**config.mk**
```make
export PLATFORM = ihp-sg13g2
export DESIGN_NAME = cnn_weight_loader
export DESIGN_NICKNAME = d
export VERILOG_FILES = /design/src/rtl/cnn_weight_loader.sv
export SDC_FILE = /design/constraint.sdc
export NUM_CORES = 1
export LEC_CHECK = 0
export BUFFER_PORTS_ARGS = -buffer_cell sg13g2_buf_2
export CAP_MARGIN = 10
export CORE_MARGIN = 22
export CORE_UTILIZATION = 45
export CTS_CLUSTER_SIZE = 6
export DETAILED_ROUTE_END_ITERATION = 6
export HOLD_SLACK_MARGIN = 0.06
export MAX_ROUTING_LAYER = Metal4
export PLACE_DENSITY = 0.7
export SYNTH_ARGS = -nofsm -noshare
export SYNTH_HDL_FRONTEND = slang
export SYNTH_SLANG_ARGS = --single-unit
```
**constraint.sdc**
```tcl
create_clock -name clk -period 2.45 [get_ports clk]
set_clock_uncertainty 0.2 [all_clocks]
set_input_delay 0.49 -clock clk [delete_from_list [all_inputs] [get_ports clk]]
set_output_delay 0.49 -clock clk [all_outputs]
set_load 0.02 [all_outputs]
```
**src/rtl/cnn_weight_loader.sv**
```systemverilog
// Streaming weight loader: packs signed elements into feature, bias and FC words and
// drives the CNN write ports, holding each write for WRITE_CYCLES cycles.
module cnn_weight_loader #(
    parameter int unsigned NUM_FEATURES     = 3,
    parameter int unsigned KERNEL_SIZE      = 4,
    parameter int unsigned FLATTENED_LENGTH = 432,
    parameter int unsigned FC_GROUP         = 16,
    parameter int unsigned DATA_WIDTH       = 8,
    parameter int unsigned WRITE_CYCLES     = 2,
    localparam int unsigned KK       = KERNEL_SIZE * KERNEL_SIZE,
    localparam int unsigned FC_WORDS = (FLATTENED_LENGTH + FC_GROUP - 1) / FC_GROUP,
    localparam int unsigned FEAT_AW  = (NUM_FEATURES > 1) ? $clog2(NUM_FEATURES) : 1,
    localparam int unsigned FC_AW    = (FC_WORDS > 1) ? $clog2(FC_WORDS) : 1
) (
    input  logic                                    clk,
    input  logic                                    rst_loader,
    input  logic                                    start,
    input  logic [1:0]                              load_mode,
    input  logic [DATA_WIDTH-1:0]                   in_data,
    input  logic                                    in_valid,
    output logic                                    in_ready,
    output logic [DATA_WIDTH*KK-1:0]                feature_weights_input,
    output logic [FEAT_AW-1:0]                      feature_writeAddr,
    output logic                                    feature_WrEn,
    output logic [DATA_WIDTH*(NUM_FEATURES+1)-1:0]  bias_weights_input,
    output logic                                    bias_WrEn,
    output logic [DATA_WIDTH*FC_GROUP-1:0]          fullyconnected_weights_input,
    output logic [FC_AW-1:0]                        fullyconnected_writeAddr,
    output logic                                    fullyconnected_WrEn,
    output logic                                    busy,
    output logic                                    load_done
);

    localparam int unsigned NB       = NUM_FEATURES + 1;
    localparam int unsigned FW       = DATA_WIDTH * KK;
    localparam int unsigned BW       = DATA_WIDTH * NB;
    localparam int unsigned CW       = DATA_WIDTH * FC_GROUP;
    localparam int unsigned FC_LAST  = FLATTENED_LENGTH - (FC_WORDS - 1) * FC_GROUP;
    localparam int unsigned MAX_A    = (KK > NB) ? KK : NB;
    localparam int unsigned MAX_ELEM = (MAX_A > FC_GROUP) ? MAX_A : FC_GROUP;
    localparam int unsigned CNT_W    = $clog2(MAX_ELEM + 1);
    localparam int unsigned WC_W     = (WRITE_CYCLES > 1) ? $clog2(WRITE_CYCLES) : 1;

    typedef enum logic [2:0] {
        StIdle, StFeatFill, StFeatWrite, StBiasFill, StBiasWrite, StFcFill, StFcWrite, StDone
    } state_e;

    state_e             state_q, state_d;
    logic [1:0]         mode_q, mode_d;
    logic [CNT_W-1:0]   cnt_q, cnt_d;
    logic [WC_W-1:0]    wcnt_q, wcnt_d;
    logic [FEAT_AW-1:0] feat_addr_q, feat_addr_d;
    logic [FC_AW-1:0]   fc_addr_q, fc_addr_d;
    logic [FW-1:0]      feat_word_q, feat_word_d;
    logic [BW-1:0]      bias_word_q, bias_word_d;
    logic [CW-1:0]      fc_word_q, fc_word_d;

    logic               wr_last;
    logic               fc_last_word;
    logic [CNT_W-1:0]   fc_len;

    assign wr_last      = (wcnt_q == WC_W'(WRITE_CYCLES - 1));
    assign fc_last_word = (fc_addr_q == FC_AW'(FC_WORDS - 1));
    assign fc_len       = fc_last_word ? CNT_W'(FC_LAST) : CNT_W'(FC_GROUP);

    assign feature_weights_input        = feat_word_q;
    assign feature_writeAddr            = feat_addr_q;
    assign bias_weights_input           = bias_word_q;
    assign fullyconnected_weights_input = fc_word_q;
    assign fullyconnected_writeAddr     = fc_addr_q;

    always_comb begin
        state_d     = state_q;
        mode_d      = mode_q;
        cnt_d       = cnt_q;
        wcnt_d      = wcnt_q;
        feat_addr_d = feat_addr_q;
        fc_addr_d   = fc_addr_q;
        feat_word_d = feat_word_q;
        bias_word_d = bias_word_q;
        fc_word_d   = fc_word_q;
        in_ready            = 1'b0;
        feature_WrEn        = 1'b1;
        bias_WrEn           = 1'b1;
        fullyconnected_WrEn = 1'b1;
        busy                = (state_q != StIdle);
        load_done           = 1'b0;

        unique case (state_q)
            StIdle: begin
                if (start) begin
                    mode_d      = load_mode;
                    cnt_d       = '0;
                    feat_addr_d = '0;
                    fc_addr_d   = '0;
                    unique case (load_mode)
                        2'b10:   state_d = StBiasFill;
                        2'b11:   state_d = StFcFill;
                        default: state_d = StFeatFill;
                    endcase
                end
            end
            StFeatFill: begin
                in_ready = 1'b1;
                if (in_valid) begin
                    for (int i = 0; i < KK; i++) begin
                        if (cnt_q == CNT_W'(i)) feat_word_d[FW-1-i*DATA_WIDTH -: DATA_WIDTH] = in_data;
                    end
                    if (cnt_q == CNT_W'(KK - 1)) begin
                        cnt_d   = '0;
                        wcnt_d  = '0;
                        state_d = StFeatWrite;
                    end else begin
                        cnt_d = cnt_q + 1'b1;
                    end
                end
            end
            StFeatWrite: begin
                feature_WrEn = 1'b0;
                if (!wr_last) begin
                    wcnt_d = wcnt_q + 1'b1;
                end else if (feat_addr_q != FEAT_AW'(NUM_FEATURES - 1)) begin
                    feat_addr_d = feat_addr_q + 1'b1;
                    state_d     = StFeatFill;
                end else begin
                    state_d = (mode_q == 2'b00) ? StBiasFill : StDone;
                end
            end
            StBiasFill: begin
                in_ready = 1'b1;
                if (in_valid) begin
                    for (int i = 0; i < NB; i++) begin
                        if (cnt_q == CNT_W'(i)) bias_word_d[BW-1-i*DATA_WIDTH -: DATA_WIDTH] = in_data;
                    end
                    if (cnt_q == CNT_W'(NB - 1)) begin
                        cnt_d   = '0;
                        wcnt_d  = '0;
                        state_d = StBiasWrite;
                    end else begin
                        cnt_d = cnt_q + 1'b1;
                    end
                end
            end
            StBiasWrite: begin
                bias_WrEn = 1'b0;
                if (!wr_last) wcnt_d = wcnt_q + 1'b1;
                else          state_d = (mode_q == 2'b00) ? StFcFill : StDone;
            end
            StFcFill: begin
                in_ready = 1'b1;
                if (in_valid) begin
                    // The final element of the last word also clears the unused low slots.
                    for (int i = 0; i < FC_GROUP; i++) begin
                        if (cnt_q == CNT_W'(i)) begin
                            fc_word_d[CW-1-i*DATA_WIDTH -: DATA_WIDTH] = in_data;
                        end else if (fc_last_word && cnt_q == fc_len - 1'b1 && CNT_W'(i) > cnt_q) begin
                            fc_word_d[CW-1-i*DATA_WIDTH -: DATA_WIDTH] = '0;
                        end
                    end
                    if (cnt_q == fc_len - 1'b1) begin
                        cnt_d   = '0;
                        wcnt_d  = '0;
                        state_d = StFcWrite;
                    end else begin
                        cnt_d = cnt_q + 1'b1;
                    end
                end
            end
            StFcWrite: begin
                fullyconnected_WrEn = 1'b0;
                if (!wr_last) begin
                    wcnt_d = wcnt_q + 1'b1;
                end else if (!fc_last_word) begin
                    fc_addr_d = fc_addr_q + 1'b1;
                    state_d   = StFcFill;
                end else begin
                    state_d = StDone;
                end
            end
            StDone: begin
                load_done = 1'b1;
                state_d   = StIdle;
            end
            default: state_d = StIdle;
        endcase
    end

    always_ff @(posedge clk) begin
        if (rst_loader) begin
            state_q     <= StIdle;
            mode_q      <= 2'b00;
            cnt_q       <= '0;
            wcnt_q      <= '0;
            feat_addr_q <= '0;
            fc_addr_q   <= '0;
            feat_word_q <= '0;
            bias_word_q <= '0;
            fc_word_q   <= '0;
        end else begin
            state_q     <= state_d;
            mode_q      <= mode_d;
            cnt_q       <= cnt_d;
            wcnt_q      <= wcnt_d;
            feat_addr_q <= feat_addr_d;
            fc_addr_q   <= fc_addr_d;
            feat_word_q <= feat_word_d;
            bias_word_q <= bias_word_d;
            fc_word_q   <= fc_word_d;
        end
    end

endmodule
```
**ihp-sg13g2_excerpts/config.mk**
```make
# Some lines of ihp-sg13g2/config.mk
# The design's config.mk overrides what is set with ?=.
export DONT_USE_CELLS += \
sg13g2_lgcp_1 \
sg13g2_sighold \
sg13g2_slgcp_1 \
sg13g2_dfrbp_2
export IO_PLACER_V ?= Metal2
export IO_PLACER_H ?= Metal3
export CORE_MARGIN ?= 17.5
export PLACE_DENSITY ?= 0.65
export MIN_ROUTING_LAYER    ?= Metal2
export MAX_ROUTING_LAYER    ?= Metal5
```
**ihp-sg13g2_excerpts/tech.lef**
```lef
# Some lines of ihp-sg13g2/lef/sg13g2_tech.lef
LAYER Metal1
  TYPE ROUTING ;
  DIRECTION HORIZONTAL ;
  PITCH 0.42 ;
  WIDTH 0.16 ;
END Metal1
LAYER Metal2
  TYPE ROUTING ;
  DIRECTION VERTICAL ;
  PITCH 0.48 ;
  WIDTH 0.20 ;
END Metal2
LAYER Metal3
  TYPE ROUTING ;
  DIRECTION HORIZONTAL ;
  PITCH 0.42 ;
  WIDTH 0.20 ;
END Metal3
LAYER Metal4
  TYPE ROUTING ;
  DIRECTION VERTICAL ;
  PITCH 0.48 ;
  WIDTH 0.20 ;
END Metal4
LAYER Metal5
  TYPE ROUTING ;
  DIRECTION HORIZONTAL ;
  PITCH 0.42 ;
  WIDTH 0.20 ;
END Metal5
# Some lines of ihp-sg13g2/lef/sg13g2_stdcell.lef
SITE CoreSite
  CLASS CORE ;
  SIZE 0.48 BY 3.78 ;
END CoreSite
```
**ihp-sg13g2_excerpts/setRC.tcl**
```tcl
# Some lines of ihp-sg13g2/setRC.tcl
# Resistance in kohm and capacitance in pF, per um of wire. Final timing uses extracted values instead.
set_layer_rc -layer Metal2 -resistance 2.53519E-03 -capacitance 1.69121E-04
set_layer_rc -layer Metal3 -resistance 1.54329E-03 -capacitance 1.82832E-04
set_layer_rc -layer Metal4 -resistance 6.31424E-04 -capacitance 1.66454E-04
set_layer_rc -layer Metal5 -resistance 6.84051E-04 -capacitance 8.57431E-05
set_wire_rc -signal -resistance 2.07259E-03 -capacitance 1.73072E-04
set_wire_rc -clock -resistance 2.48603E-03 -capacitance 1.44812E-04
```
**ihp-sg13g2_excerpts/cells.lib**
```liberty
/* Parts of the Liberty data used for synthesis and timing (excerpt, values as in the source). It
   holds, for a selection of cell families, the type with the most total area after synthesis of run
   1. Some cells of the worst setup path after synthesis of run 1 are included. Some of that path's
   arcs have their delay table, with only the index points near the path's slews and loads. Further
   tables are examples, with their first few index points only. Other cells, attributes and tables
   are omitted. */
/* ihp-sg13g2/lib/sg13g2_stdcell_typ_1p20V_25C.lib */
library (sg13g2_stdcell_typ_1p20V_25C) {
  delay_model : table_lookup;
  capacitive_load_unit (1,pf);
  leakage_power_unit : "1pW";
  time_unit : "1ns";
  voltage_unit : "1V";
  input_threshold_pct_fall : 50;
  input_threshold_pct_rise : 50;
  nom_temperature : 25;
  nom_voltage : 1.2;
  output_threshold_pct_fall : 50;
  output_threshold_pct_rise : 50;
  slew_lower_threshold_pct_fall : 20;
  slew_lower_threshold_pct_rise : 20;
  slew_upper_threshold_pct_fall : 80;
  slew_upper_threshold_pct_rise : 80;
  operating_conditions (sg13g2_stdcell_typ_1p20V_25C) {
    process : 1;
    temperature : 25;
    voltage : 1.2;
  }
  power_lut_template (POWER_7x7ds1) {
    variable_1 : input_transition_time;
    variable_2 : total_output_net_capacitance;
  }
  lu_table_template (TIMING_DELAY_7x7ds1) {
    variable_1 : input_net_transition;
    variable_2 : total_output_net_capacitance;
  }
  power_lut_template (passive_POWER_7x1ds1) {
    variable_1 : input_transition_time;
  }
  cell (sg13g2_a21oi_1) {
    area : 9.072;
    cell_leakage_power : 114.477;
    pin (Y) {
      direction : "output";
      function : "!((A1*A2)+B1)";
      timing () {
        related_pin : "A2";
        timing_sense : negative_unate;
        timing_type : combinational;
        cell_fall (TIMING_DELAY_7x7ds1) {
          index_1 ("0.0186, 0.0966, 0.174");
          index_2 ("0.001, 0.0234, 0.039");
          values ( \
            "0.0437264, 0.138243, 0.202253", \
            "0.0725252, 0.175583, 0.240124", \
            "0.0914559, 0.207923, 0.275062" \
          );
        }
      }
    }
    pin (A1) {
      direction : "input";
      capacitance : 0.00301392;
    }
    pin (A2) {
      direction : "input";
      capacitance : 0.00304949;
    }
    pin (B1) {
      direction : "input";
      capacitance : 0.00287829;
    }
  }
  cell (sg13g2_buf_1) {
    area : 7.2576;
    cell_leakage_power : 110.317;
    pin (X) {
      direction : "output";
      function : "A";
    }
    pin (A) {
      direction : "input";
      capacitance : 0.00226339;
    }
  }
  cell (sg13g2_buf_2) {
    area : 9.072;
    pin (X) {
      direction : "output";
      function : "A";
      timing () {
        related_pin : "A";
        timing_sense : positive_unate;
        timing_type : combinational;
        cell_fall (TIMING_DELAY_7x7ds1) {
          index_1 ("0.0186, 0.0966");
          index_2 ("0.001, 0.0468, 0.078");
          values ( \
            "0.0610477, 0.122568, 0.157706", \
            "0.0973287, 0.160149, 0.195372" \
          );
        }
      }
    }
    pin (A) {
      direction : "input";
      capacitance : 0.00261926;
    }
  }
  cell (sg13g2_buf_4) {
    area : 14.5152;
    pin (X) {
      direction : "output";
      function : "A";
      timing () {
        related_pin : "A";
        timing_sense : positive_unate;
        timing_type : combinational;
        cell_rise (TIMING_DELAY_7x7ds1) {
          index_1 ("0.0186, 0.0966");
          index_2 ("0.001, 0.0936");
          values ( \
            "0.0708627, 0.146472", \
            "0.112562, 0.189354" \
          );
        }
      }
    }
    pin (A) {
      direction : "input";
      capacitance : 0.00370215;
    }
  }
  cell (sg13g2_buf_8) {
    area : 23.5872;
    pin (X) {
      direction : "output";
      function : "A";
      timing () {
        related_pin : "A";
        timing_sense : positive_unate;
        timing_type : combinational;
        cell_rise (TIMING_DELAY_7x7ds1) {
          index_1 ("0.0186, 0.0966, 0.174");
          index_2 ("0.001, 0.1872");
          values ( \
            "0.0558704, 0.128711", \
            "0.0936785, 0.167695", \
            "0.118276, 0.194256" \
          );
        }
      }
    }
    pin (A) {
      direction : "input";
      capacitance : 0.00856578;
    }
  }
  cell (sg13g2_dfrbpq_1) {
    area : 48.9888;
    cell_leakage_power : 510.516;
    pin (Q) {
      direction : "output";
      function : "IQ";
    }
    pin (CLK) {
      direction : "input";
      capacitance : 0.00276968;
      internal_power () {
        rise_power (passive_POWER_7x1ds1) {
          index_1 ("0.0186, 0.0966, 0.174");
          values ( \
            "0.0110468, 0.0106605, 0.0106869" \
          );
        }
      }
    }
    pin (D) {
      direction : "input";
      capacitance : 0.00141962;
    }
    pin (RESET_B) {
      direction : "input";
      capacitance : 0.00508666;
    }
    ff (IQ,IQN) {
      clear : "RESET_B'";
      clocked_on : "CLK";
      next_state : "D";
    }
  }
  cell (sg13g2_nand2_1) {
    area : 7.2576;
    cell_leakage_power : 81.2456;
    pin (Y) {
      direction : "output";
      function : "!(A*B)";
      timing () {
        related_pin : "B";
        timing_sense : negative_unate;
        timing_type : combinational;
        cell_rise (TIMING_DELAY_7x7ds1) {
          index_1 ("0.0186, 0.0966");
          index_2 ("0.001, 0.0234, 0.039");
          values ( \
            "0.0264791, 0.090237, 0.133536", \
            "0.0522366, 0.133473, 0.178013" \
          );
        }
      }
      internal_power () {
        related_pin : "B";
        rise_power (POWER_7x7ds1) {
          index_1 ("0.0186, 0.0966, 0.174");
          index_2 ("0.001, 0.0234");
          values ( \
            "0.00191815, 0.00206323", \
            "0.00176814, 0.00192937", \
            "0.00188254, 0.00186873" \
          );
        }
      }
    }
    pin (A) {
      direction : "input";
      capacitance : 0.00288593;
    }
    pin (B) {
      direction : "input";
      capacitance : 0.00297812;
    }
  }
  cell (sg13g2_nor2_2) {
    area : 10.8864;
    cell_leakage_power : 165.861;
    pin (Y) {
      direction : "output";
      function : "!(A+B)";
    }
    pin (A) {
      direction : "input";
      capacitance : 0.00580332;
    }
    pin (B) {
      direction : "input";
      capacitance : 0.00560432;
    }
  }
  cell (sg13g2_nor2b_1) {
    area : 9.072;
    pin (Y) {
      direction : "output";
      function : "!(A+!B_N)";
      timing () {
        related_pin : "B_N";
        timing_sense : positive_unate;
        timing_type : combinational;
        cell_rise (TIMING_DELAY_7x7ds1) {
          index_1 ("0.0186, 0.0966, 0.174");
          index_2 ("0.001, 0.0234, 0.039");
          values ( \
            "0.0718906, 0.203199, 0.292994", \
            "0.105429, 0.236985, 0.327056", \
            "0.126989, 0.258726, 0.348764" \
          );
        }
      }
    }
    pin (A) {
      direction : "input";
      capacitance : 0.00292348;
    }
    pin (B_N) {
      direction : "input";
      capacitance : 0.00226593;
    }
  }
  cell (sg13g2_or2_1) {
    area : 9.072;
    pin (X) {
      direction : "output";
      function : "(A+B)";
      timing () {
        related_pin : "B";
        timing_sense : positive_unate;
        timing_type : combinational;
        cell_fall (TIMING_DELAY_7x7ds1) {
          index_1 ("0.0186, 0.0966, 0.174");
          index_2 ("0.001, 0.0234, 0.039");
          values ( \
            "0.0860163, 0.150795, 0.186651", \
            "0.117977, 0.183621, 0.219802", \
            "0.140645, 0.207804, 0.244218" \
          );
        }
      }
    }
    pin (A) {
      direction : "input";
      capacitance : 0.00246875;
    }
    pin (B) {
      direction : "input";
      capacitance : 0.00229712;
    }
  }
}
```
Cells and area after synthesis of run 1, for the excerpt's cell types
Cells by type
  dfrbpq_1: count 306, area of all instances 14990.6 um^2
  nand2_1: count 554, area of all instances 4020.7 um^2
  a21oi_1: count 297, area of all instances 2694.4 um^2
  buf_1: count 76, area of all instances 551.6 um^2
  buf_8: count 16, area of all instances 377.4 um^2
  nor2_2: count 32, area of all instances 348.4 um^2
  buf_2: count 34, area of all instances 308.4 um^2
  buf_4: count 11, area of all instances 159.7 um^2
  or2_1: count 11, area of all instances 99.8 um^2
  nor2b_1: count 8, area of all instances 72.6 um^2
  types not in the excerpt (23): count 197, area of all instances 2002.9 um^2
  all cells: count 1542, area of all instances 25626.4 um^2

Worst setup path after synthesis of run 1, arc by arc
Ideal clock, no wire load.
Start of the path
  path kind: input to register
  arrival at the input port: 0.4900 ns
Arcs
  buf_8: arc A->X, edges rise->rise, slew at the input 0.0000 ns, load 0.0254 pF, arc delay 0.0564 ns, arrival at the output 0.5464 ns
  nor2b_1: arc B_N->Y, edges rise->rise, slew at the input 0.0253 ns, load 0.0039 pF, arc delay 0.0915 ns, arrival at the output 0.6379 ns
  buf_4: arc A->X, edges rise->rise, slew at the input 0.0544 ns, load 0.0272 pF, arc delay 0.1115 ns, arrival at the output 0.7494 ns
  nand4_1: arc D->Y, edges rise->fall, slew at the input 0.0452 ns, load 0.0026 pF, arc delay 0.1044 ns, arrival at the output 0.8538 ns
  buf_2: arc A->X, edges fall->fall, slew at the input 0.0715 ns, load 0.0235 pF, arc delay 0.1162 ns, arrival at the output 0.9700 ns
  or2_1: arc B->X, edges fall->fall, slew at the input 0.0494 ns, load 0.0026 pF, arc delay 0.1032 ns, arrival at the output 1.0733 ns
  buf_2: arc A->X, edges fall->fall, slew at the input 0.0273 ns, load 0.0229 pF, arc delay 0.0946 ns, arrival at the output 1.1678 ns
  nand2_1: arc B->Y, edges fall->rise, slew at the input 0.0476 ns, load 0.0031 pF, arc delay 0.0426 ns, arrival at the output 1.2105 ns
  a21oi_1: arc A2->Y, edges rise->fall, slew at the input 0.0351 ns, load 0.0014 pF, arc delay 0.0517 ns, arrival at the output 1.2621 ns
End of the path
  arrival: 1.2621 ns
  required time: 2.1240 ns
  slack: 0.8619 ns

==> qor.yml, run 1 <==
status:
  status: "finished, final reports clean"
timing:
  min_period_ns: 2.18
  max_freq_mhz: 459
  finalCritPeriodShare_pct: 89.0
  hold_viol_final: 0
  fanout_violations: 0
  fin_tns_setup_ns: 0
  setup_viol: 0
  relSlewSlack_pct: 80.4
  final.setup.worst_slack_ns: 0.270
  slew_viol_final: 0
  worst_slew_pin_slew_ns: 0.492
  fin_hold_ws_ns: 0.0953
  rsz0062_at_grt: "no"
global_routing:
  grt_usage_pct: 14.7
  grt_pass1_vias: 12700
  grt_start_max_net_pins: 9
  grt_pass1_wl_microns: 97800
  antenna_found_initial: 0
  grt-ovfl-total: 0
logic_synthesis:
  synth-seq-cells: 306
  synthCells: 1542
  synth_cell_types: 33
  yosysWarnings: 1
  ys_seq_area_share_pct: 58.5
  ys.flop_type: "dfrbpq_1"
  syn_area_sq_um: 25600
  avgSynthCellArea_sq_um: 16.6
floorplanning:
  die_area_sq_um: 79900
  core-area_sq_um: 55800
  ios: 315
  start_util_pct: 45.9
  rows: 62
  die_w_microns: 283
  die_h_microns: 283
  tapCellCount: 0
clock_network:
  cts_resized: 0
  cts_tree: "built"
  clkLatencyLatePin_ns: 0.33
  clk_pin_slew_ns: 0.02
  hold_buffers: 0
  cts_root_buf: "buf_8"
  htree_levels: 3
  cts_setup_buffers: 0
  clockBufferDepth: 3
  cts_num_sinks: 306
  cts_buffers: 60
drt:
  metal4_length_microns: 1490
  drt_iter0_drc: 650
  wl_microns: 66600
  wl_metal3_microns: 30300
  ant_nets: 0
  metal2_length_microns: 34900
  dr.pass1.iters: 4
  num_vias: 12400
  via_per_inst: 5.57
  wl_per_cell_microns: 29.9
  highest_layer: "Metal4"
  drc: 0
critical_path:
  critPathLaunchType: "flip-flop"
  crit_start: "state_q[1]"
  critPathKind: "flip-flop to primary output"
  r2r_start: "cnt_q[3]"
  cp_data_arrival_time_ns: 1.49
  end_kind: "primary output"
  path_max_fanout: 8
  crit_required_ns: 1.76
power_and_ir_drop:
  p_per_area_nw_per_um2: 392
  power.switching_mw: 2.27
  irDropWorstVdd_mv: 12.0
  p_int_mw: 10.7
  clockPowerShare_pct: 40.1
  pwr-share-seq_pct: 53.4
  power_leakage_nw: 1600
  power_mw: 12.9
  combPwrFrac_pct: 6.5
  switching_share_pct: 17.6
layout:
  nets: 2242
  area_delta_synth_final_pct: 29.0
  layout-drive-gt1-share_pct: 20.5
  n_antenna_cell: 0
  postLayoutCellArea_sq_um: 33100
placement:
  dp_slack_ns: 0.215
  io_buffers: 314
  placed_area_sq_um: 30300
  place_hpwl_microns: 52100
  gp_congestion: 0.723
flow_run:
  cap_violations: 0
worst_hold_path:
  hp-start: "feature_weights_input[63]"
  holdCritPathClass: "flip-flop to flip-flop"
## stage by stage
step	utilization, %	instances
after global routing	59.3	2231
after floorplan	-	1847
after detailed placement	54.3	2166
after CTS	59.3	2231
after global placement	54.3	2166
final	59.3	2231
## critical path, stage by stage (launching register included)
cell,delay (ns)
dfrbpq_1,0.22
buf_1,0.17
buf_1,0.20
nand3b_1,0.37
buf_2,0.20
## logic make-up after synthesis
family | synth area share, %
AO/OA/AOI/OAI | 12.5
buffers and inverters | 5.84
AND/OR/NAND/NOR | 22.9
other | 0.0283
multiplexers | 0.212
flip-flops | 58.5
## cells in the mapped netlist (5+ instances only)
cell / n / area share (%)
a21oi_1: 297 / 11
or2_1: 11 / 0.39
nor2b_1: 8 / 0.28
nor3_1: 10 / 0.35
buf_1: 76 / 2.2
nand3_1: 13 / 0.46
nor2_2: 32 / 1.4
nor2_1: 28 / 0.79
buf_4: 11 / 0.62
nand4_1: 6 / 0.25
a22oi_1: 5 / 0.21
nand2_1: 554 / 16
a21oi_2: 8 / 0.45
dfrbpq_1: 306 / 58
nand2b_1: 19 / 0.67
nand2_2: 23 / 0.98
inv_1: 10 / 0.21
o21ai_1: 36 / 1.3
nand3b_1: 6 / 0.30
buf_8: 16 / 1.5
buf_2: 34 / 1.2
and2_1: 10 / 0.35
## worst paths after layout
kind,depth (start not counted),slack (ns),end
min reg2reg,2,0.1,feature_weights_input[63]
max reg2reg,7,0.45,feature_weights_input[112]
max,4,0.27,fullyconnected_WrEn
min,2,0.1,feature_weights_input[63]
## per-layer routing
metal / track usage (%) / vias to the layer above
Metal5: - / -
Metal4: 0.102 / 0
Metal3: 17.4 / 230
Metal2: 26.0 / 5857
Metal1: - / 6330
## cell type report
class	count	area [sq um]
inverter	10	54.4
multi-input combinational	1087	9130
clock buffer	65	2750
sequential	306	15000
fill	3010	22700
timing repair buffer	457	3920
tie	306	2220
## layout by cell type (no fill, tap or decap), types with 10 or more instances in the layout
cell / instances
a21oi_1: 297
and2_1: 10
buf_1: 135
buf_16: 56
buf_2: 320
buf_8: 10
dfrbpq_1: 306
inv_1: 10
nand2_1: 554
nand2_2: 23
nand2b_1: 19
nand3_1: 13
nor2_1: 28
nor2_2: 32
nor3_1: 10
o21ai_1: 36
or2_1: 11
tiehi: 306
## flip-flops by register name, summed over array words and instances (netlist names)
register / flops
feature_weights_input: 128
fullyconnected_weights_input: 128
bias_weights_input: 32
cnt_q: 5
fullyconnected_writeAddr: 5
state_q: 3
feature_writeAddr: 2
mode_q: 2
wcnt_q: 1
## power by group through the flow
stage / Clock [mW] / Sequential, mW / Combinational [mW]
global placement: 0 / 6.96 / 0.810
detailed placement: 0 / 6.97 / 0.820
finish: 5.20 / 6.91 / 0.838
global route: 5.41 / 6.92 / 0.924
CTS: 5.23 / 6.91 / 0.822
floorplan: 0 / 6.96 / 0.650
No activity file was read; power rests on OpenSTA's default activity.
==> run 2, diff against run 1 <==
--- a/config.mk
+++ b/config.mk
@@ -7,13 +7,15 @@
 export LEC_CHECK = 0
 export BUFFER_PORTS_ARGS = -buffer_cell sg13g2_buf_2
 export CAP_MARGIN = 10
+export CELL_PAD_IN_SITES_DETAIL_PLACEMENT = 0
+export CELL_PAD_IN_SITES_GLOBAL_PLACEMENT = 1
 export CORE_MARGIN = 22
-export CORE_UTILIZATION = 45
+export CORE_UTILIZATION = 44
 export CTS_CLUSTER_SIZE = 6
 export DETAILED_ROUTE_END_ITERATION = 6
 export HOLD_SLACK_MARGIN = 0.06
 export MAX_ROUTING_LAYER = Metal4
-export PLACE_DENSITY = 0.7
+export PLACE_DENSITY = 0.81
 export SYNTH_ARGS = -nofsm -noshare
 export SYNTH_HDL_FRONTEND = slang
 export SYNTH_SLANG_ARGS = --single-unit
==> constraint.sdc (replaced) <==
create_clock -name clk -period 2.4 [get_ports clk]
set_clock_uncertainty 0.2 [all_clocks]
set_input_delay 0.48 -clock clk [delete_from_list [all_inputs] [get_ports clk]]
set_output_delay 0.48 -clock clk [all_outputs]
set_load 0.02 [all_outputs]
==> qor.yml, run 2 (synthesis results as in run 1) <==
timing:
  fanout_violations: 0  # unchanged
  relSlewSlack_pct: 80.2  # -0.21 points
  hold_viol_final: 0  # unchanged
  slew_viol_final: 0  # unchanged
  setup_viol: 0  # unchanged
  min_period_ns: 2.02
  max_freq_mhz: 496
  rsz0062_at_grt: "no"
  fin_tns_setup_ns: 0  # unchanged
  worst_slew_pin_slew_ns: 0.498  # +0.00530 ns
  fin_hold_ws_ns: 0.0924  # -0.00282 ns
  finalCritPeriodShare_pct: 84.0
global_routing:
  grt_start_max_net_pins: 9  # unchanged
  grt_pass1_vias: 12700  # +0.19%
  grt_usage_pct: 14.7  # +0.036 points
  antenna_found_initial: 0  # unchanged
  grt-ovfl-total: 0  # unchanged
  grt_pass1_wl_microns: 98600  # +0.82%
floorplanning:
  core-area_sq_um: 57400  # +2.8%
  die_w_microns: 285  # +0.96%
  ios: 315  # unchanged
  rows: 63  # +1.6%
  start_util_pct: 44.7  # -1.3 points
  die_area_sq_um: 81400  # +1.9%
  tapCellCount: 0  # unchanged
  die_h_microns: 285  # +0.96%
power_and_ir_drop:
  switching_share_pct: 17.7  # +0.11 points
  p_int_mw: 10.9  # +2.1%
  power_leakage_nw: 1690  # +5.7%
  pwr-share-seq_pct: 53.3  # about the same
  p_per_area_nw_per_um2: 401  # +2.3%
  clockPowerShare_pct: 40.2  # about the same
  power.switching_mw: 2.34  # +2.8%
  irDropWorstVdd_mv: 28.2  # +140%
  combPwrFrac_pct: 6.4  # about the same
clock_network:
  cts_setup_buffers: 0  # unchanged
  cts_num_sinks: 306  # unchanged
  clockBufferDepth: 3  # unchanged
  hold_buffers: 0  # unchanged
  clk_pin_slew_ns: 0.02  # about the same
  clkLatencyLatePin_ns: 0.33  # about the same
  cts_resized: 0  # unchanged
  cts_tree: "built"
  cts_buffers: 60  # unchanged
  htree_levels: 3  # unchanged
  cts_root_buf: "buf_8"
placement:
  gp_congestion: 0.679  # -6.1%
  placed_area_sq_um: 30300  # -0.11%
  io_buffers: 314  # unchanged
  place_hpwl_microns: 52900  # +1.4%
critical_path:
  path_max_fanout: 8  # unchanged
  critPathKind: "flip-flop to primary output"
  crit_required_ns: 1.72  # -0.04 ns
  cp_data_arrival_time_ns: 1.34  # -0.15 ns
  reg2reg_depth: 6  # -1
  end_kind: "primary output"
  critPathLaunchType: "flip-flop"
layout:
  area_delta_synth_final_pct: 28.9  # about the same
  postLayoutCellArea_sq_um: 33000  # about the same
  layout-drive-gt1-share_pct: 20.9  # +0.38 points
  final_common_cell: "nand2_1"
  nets: 2235  # -0.31%
  fill_cells: 3164  # +5.1%
  n_antenna_cell: 0  # unchanged
  final_cell_mix: "554 x nand2_1, 326 x buf_2, 306 x dfrbpq_1, 306 x tiehi, 297 x a21oi_1"
drt:
  metal2_length_microns: 35700  # +2.4%
  ant_nets: 0  # unchanged
  wl_per_cell_microns: 30.3  # +1.5%
  wl_metal3_microns: 30300  # about the same
  wl_microns: 67400  # +1.1%
  drt_iter0_drc: 578  # -11%
  num_vias: 12300  # -1.1%
  via_per_inst: 5.52  # -0.82%
  drc: 0  # unchanged
  dr.pass1.iters: 4  # unchanged
  metal4_length_microns: 1390  # -7.0%
worst_hold_path:
  hold_depth: 2  # unchanged
  holdCritPathClass: "flip-flop to flip-flop"
status:
  status: "finished, final reports clean"
flow_run:
  cap_violations: 0  # unchanged
run 2: worst max-delay path, stage by stage (launching register included):
cell and delay (ns):
dfrbpq_1 0.26, buf_1 0.19, nand3b_1 0.36, buf_2 0.20
run 2: stage by stage:
step | util [%] | setup slack, ns | cells | power [mW]
6_report | 57.6 | 0.384 | 2224 | 13.2
5_1_grt | 57.6 | 0.282 | 2224 | 13.5
4_1_cts | 57.6 | 0.376 | 2224 | 13.3
3_5_place_dp | 52.8 | 0.214 | 2159 | 7.95
3_3_place_gp | 52.8 | 0.280 | 2159 | 7.95
2_1_floorplan | - | 0.822 | 1847 | 7.77
run 2: worst paths after layout:
kind	end	startpoint	slack (ns)
max	fullyconnected_WrEn	state_q[2]	0.38
max reg2reg	feature_weights_input[116]	cnt_q[3]	0.45
min	feature_weights_input[53]	feature_weights_input[53]	0.09
min reg2reg	feature_weights_input[53]	feature_weights_input[53]	0.09
run 2: metal layers:
metal   track usage (%)  part of all wire, %
Metal5                -                    0
Metal4            0.378                  2.1
Metal3             17.2                   45
Metal2             26.0                   53
run 2: power groups by stage:
| stage | logic [mW] | registers [mW] | clock network, mW |
|---|---|---|---|
| 5_1_grt | 0.946 | 7.06 | 5.53 |
| 4_1_cts | 0.843 | 7.06 | 5.35 |
| 2_1_floorplan | 0.663 | 7.10 | 0 |
| 3_5_place_dp | 0.841 | 7.11 | 0 |
| 3_3_place_gp | 0.834 | 7.11 | 0 |
| 6_report | 0.852 | 7.06 | 5.32 |
run 2: cell type report:
class / count / area (sq um) / share of cell area, %
timing repair buffer: 450 / 3890 / 11.8
sequential: 306 / 15000 / 45.4
clock buffer: 65 / 2750 / 8.33
tie: 306 / 2220 / 6.72
inverter: 10 / 54.4 / 0.165
multi-input combinational: 1087 / 9130 / 27.6
==> run 3, diff against run 2 <==
--- a/config.mk
+++ b/config.mk
@@ -5,17 +5,18 @@
 export SDC_FILE = /design/constraint.sdc
 export NUM_CORES = 1
 export LEC_CHECK = 0
+export ABC_AREA = 1
 export BUFFER_PORTS_ARGS = -buffer_cell sg13g2_buf_2
 export CAP_MARGIN = 10
 export CELL_PAD_IN_SITES_DETAIL_PLACEMENT = 0
 export CELL_PAD_IN_SITES_GLOBAL_PLACEMENT = 1
 export CORE_MARGIN = 22
-export CORE_UTILIZATION = 44
+export CORE_UTILIZATION = 39
 export CTS_CLUSTER_SIZE = 6
 export DETAILED_ROUTE_END_ITERATION = 6
 export HOLD_SLACK_MARGIN = 0.06
 export MAX_ROUTING_LAYER = Metal4
-export PLACE_DENSITY = 0.81
+export PLACE_DENSITY = 0.76
 export SYNTH_ARGS = -nofsm -noshare
 export SYNTH_HDL_FRONTEND = slang
 export SYNTH_SLANG_ARGS = --single-unit
==> constraint.sdc (replaced) <==
create_clock -name clk -period 1.76 [get_ports clk]
set_clock_uncertainty 0.2 [all_clocks]
set_input_delay 0.352 -clock clk [delete_from_list [all_inputs] [get_ports clk]]
set_output_delay 0.352 -clock clk [all_outputs]
set_load 0.02 [all_outputs]
==> qor.yml, run 3 <==
status:
  status: "finished with violations"
  violations: "design-rule violations"
logic_synthesis:
  synth.largest_area_cell: "dfrbpq_1"
  synth_commonest_cells: "306 x dfrbpq_1, 282 x a21oi_1, 273 x o21ai_1, 258 x inv_1, 82 x nor2_1"
  ys.flop_type: "dfrbpq_1"
  synth_cell_types: 27  # -18%
  synth-seq-cells: 306  # unchanged
  yosys-top-cells-area: "dfrbpq_1 60%, a21oi_1 10%, o21ai_1 9.9%"
  syn_area_sq_um: 25100  # -2.2%
  synth_top_area_share_pct: 59.8  # +1.3 points
  yosysWarnings: 1  # unchanged
  ys_seq_area_share_pct: 59.8  # +1.3 points
  synthCells: 1499  # -2.8%
  synth.most_common_cell: "dfrbpq_1"
  avgSynthCellArea_sq_um: 16.7  # +0.57%
timing:
  fin_tns_setup_ns: 0  # unchanged
  max_freq_mhz: 610
  hold_viol_final: 0  # unchanged
  worst_slew_pin_slew_ns: 0.290  # -0.208 ns
  fin_hold_ws_ns: 0.0841  # -0.00831 ns
  finalCritPeriodShare_pct: 93.2
  rsz0062_at_grt: "no"
  slew_viol_final: 0  # unchanged
  min_period_ns: 1.64
  fanout_violations: 0  # unchanged
  relSlewSlack_pct: 88.4  # +8.3 points
  setup_viol: 0  # unchanged
clock_network:
  clk_pin_slew_ns: 0.02  # about the same
  cts_tree: "built"
  cts_buffers: 60  # unchanged
  clockBufferDepth: 3  # unchanged
  htree_levels: 3  # unchanged
  cts_root_buf: "buf_8"
  clkLatencyLatePin_ns: 0.35  # +0.02 ns
  cts_num_sinks: 306  # unchanged
drt:
  ant_nets: 0  # unchanged
  drt_iter0_drc: 596  # +3.1%
  dr.pass1.iters: 7  # +3
  wl_microns: 63800  # -5.4%
  via_per_inst: 5.17  # -6.3%
  wl_per_cell_microns: 28.0  # -7.6%
  num_vias: 11800  # -4.1%
  drc: 2  # +2
floorplanning:
  die_area_sq_um: 88500  # +8.7%
  die_w_microns: 297  # +4.2%
  start_util_pct: 39.7  # -5.0 points
  die_h_microns: 297  # +4.2%
  core-area_sq_um: 63100  # +10%
  tapCellCount: 0  # unchanged
  rows: 66  # +4.8%
  ios: 315  # unchanged
critical_path:
  crit_required_ns: 1.21  # -0.51 ns
  cp_data_arrival_time_ns: 1.09  # -0.25 ns
  critPathLaunchType: "flip-flop"
  critPathKind: "flip-flop to primary output"
  reg2reg_slack_ns: 0.12  # -0.33 ns
  path_max_fanout: 7  # -1
  end_kind: "primary output"
layout:
  n_antenna_cell: 0  # unchanged
  layout-drive-gt1-share_pct: 21.7  # +0.84 points
  nets: 2287  # +2.3%
  final_cell_mix: "335 x buf_2, 306 x tiehi, 305 x dfrbpq_1, 282 x a21oi_1, 273 x o21ai_1"
  seq_area_sq_um: 15000  # about the same
  multi_input_area_sq_um: 7220  # -21%
  fin_util_pct: 53.1  # -4.4 points
  area_delta_synth_final_pct: 33.8
  fill_cells: 3597  # +14%
  final_common_cell: "buf_2"
  layoutNonFillerInstCount: 2276  # +2.3%
flow_run:
  cap_violations: 0  # unchanged
global_routing:
  antenna_found_initial: 0  # unchanged
  grt_start_max_net_pins: 9  # unchanged
  grt_usage_pct: 12.9  # -1.9 points
  grt-ovfl-total: 0  # unchanged
  grt_pass1_vias: 12500  # -1.8%
  grt_pass1_wl_microns: 94700  # -4.0%
placement:
  dp_cells: 2204  # +2.1%
  gp_congestion: 0.728  # +7.2%
  place_hpwl_microns: 51300  # -2.9%
  io_buffers: 314  # unchanged
power_and_ir_drop:
  power_leakage_nw: 2050  # +21%
  p_per_area_nw_per_um2: 552  # +38%
  irDropWorstVdd_mv: 6.21  # -78%
worst_hold_path:
  holdCritPathClass: "flip-flop to flip-flop"
==> run 3: changes by cell type in the layout (fill, tap and decap cells not counted), sizes merged, moves of 23 or more <==
cell | previous run | this run
inv | 10 | 269
nor3 | 14 | 45
o21ai | 36 | 273
a21oi | 305 | 282
buf | 515 | 589
nor2 | 60 | 89
nand2 | 577 | 76
==> run 3: power by group <==
part / switching, mW / total (mW) / internal (mW)
clock: 2.28 / 7.23 / 4.95
sequential: 0.0894 / 9.77 / 9.68
combinational: 1.03 / 1.51 / 0.484
==> run 3: timing repair <==
item,4_1_cts,5_1_grt
setup buffers,3,1
endpoints found under the hold margin,3,0
gates cloned,0,0
resized for setup,4,6
pin swaps,3,1
endpoints found under the setup margin,5,19
hold buffers,3,0
==> run 3: final cells by class <==
type,instances,share of cell area [%]
Tie cell,306,6.62
Sequential cell,306,44.7
Inverter,269,4.49
Multi-Input combinational cell,803,21.5
Timing Repair Buffer,527,14.4
Clock buffer,65,8.21
==> run 3: critical path, stage by stage, from the launching register on <==
cell      delay (ns)
dfrbpq_2        0.22
buf_4           0.13
nand3_1         0.13
buf_1           0.14
buf_2           0.11
==> run 3: logic make-up (layout without fill, tap and decap cells) <==
group / after synthesis / after routing / share of synthesized area, %
flops: 306 / 306 / 59.8
other cells: 1 / 306 / 0.0290
buf+inv: 389 / 861 / 11.3
simple gates: 246 / 246 / 8.61
compound gates: 557 / 557 / 20.2
==> run 3: metal layers <==
metal	vias up	track usage, %	wire [microns]
Metal2	5294	21.6	32600
Metal3	122	16.0	30100
Metal4	0	0.208	1050
Metal5	-	-	0
Metal1	6357	-	-
==> run 3: final timing paths <==
kind | startpoint | endpoint | cells after the start
worst max register to register | cnt_q[1] | fullyconnected_weights_input[58] | 9
worst min-delay path | feature_weights_input[89] | feature_weights_input[89] | 2
worst min register to register | feature_weights_input[89] | feature_weights_input[89] | 2
worst max-delay path | state_q[1] | fullyconnected_WrEn | 4
==> run 3: per-stage QoR <==
step	worst slack (ns)	instance area [sq um]	power, mW
floorplan	0.412	27300	10.9
global placement	0.0656	30700	11.3
detailed placement	-0.0321	30700	11.3
CTS	0.00216	33500	18.6
global route	0.00509	33500	19.1
finish	0.120	33500	18.5
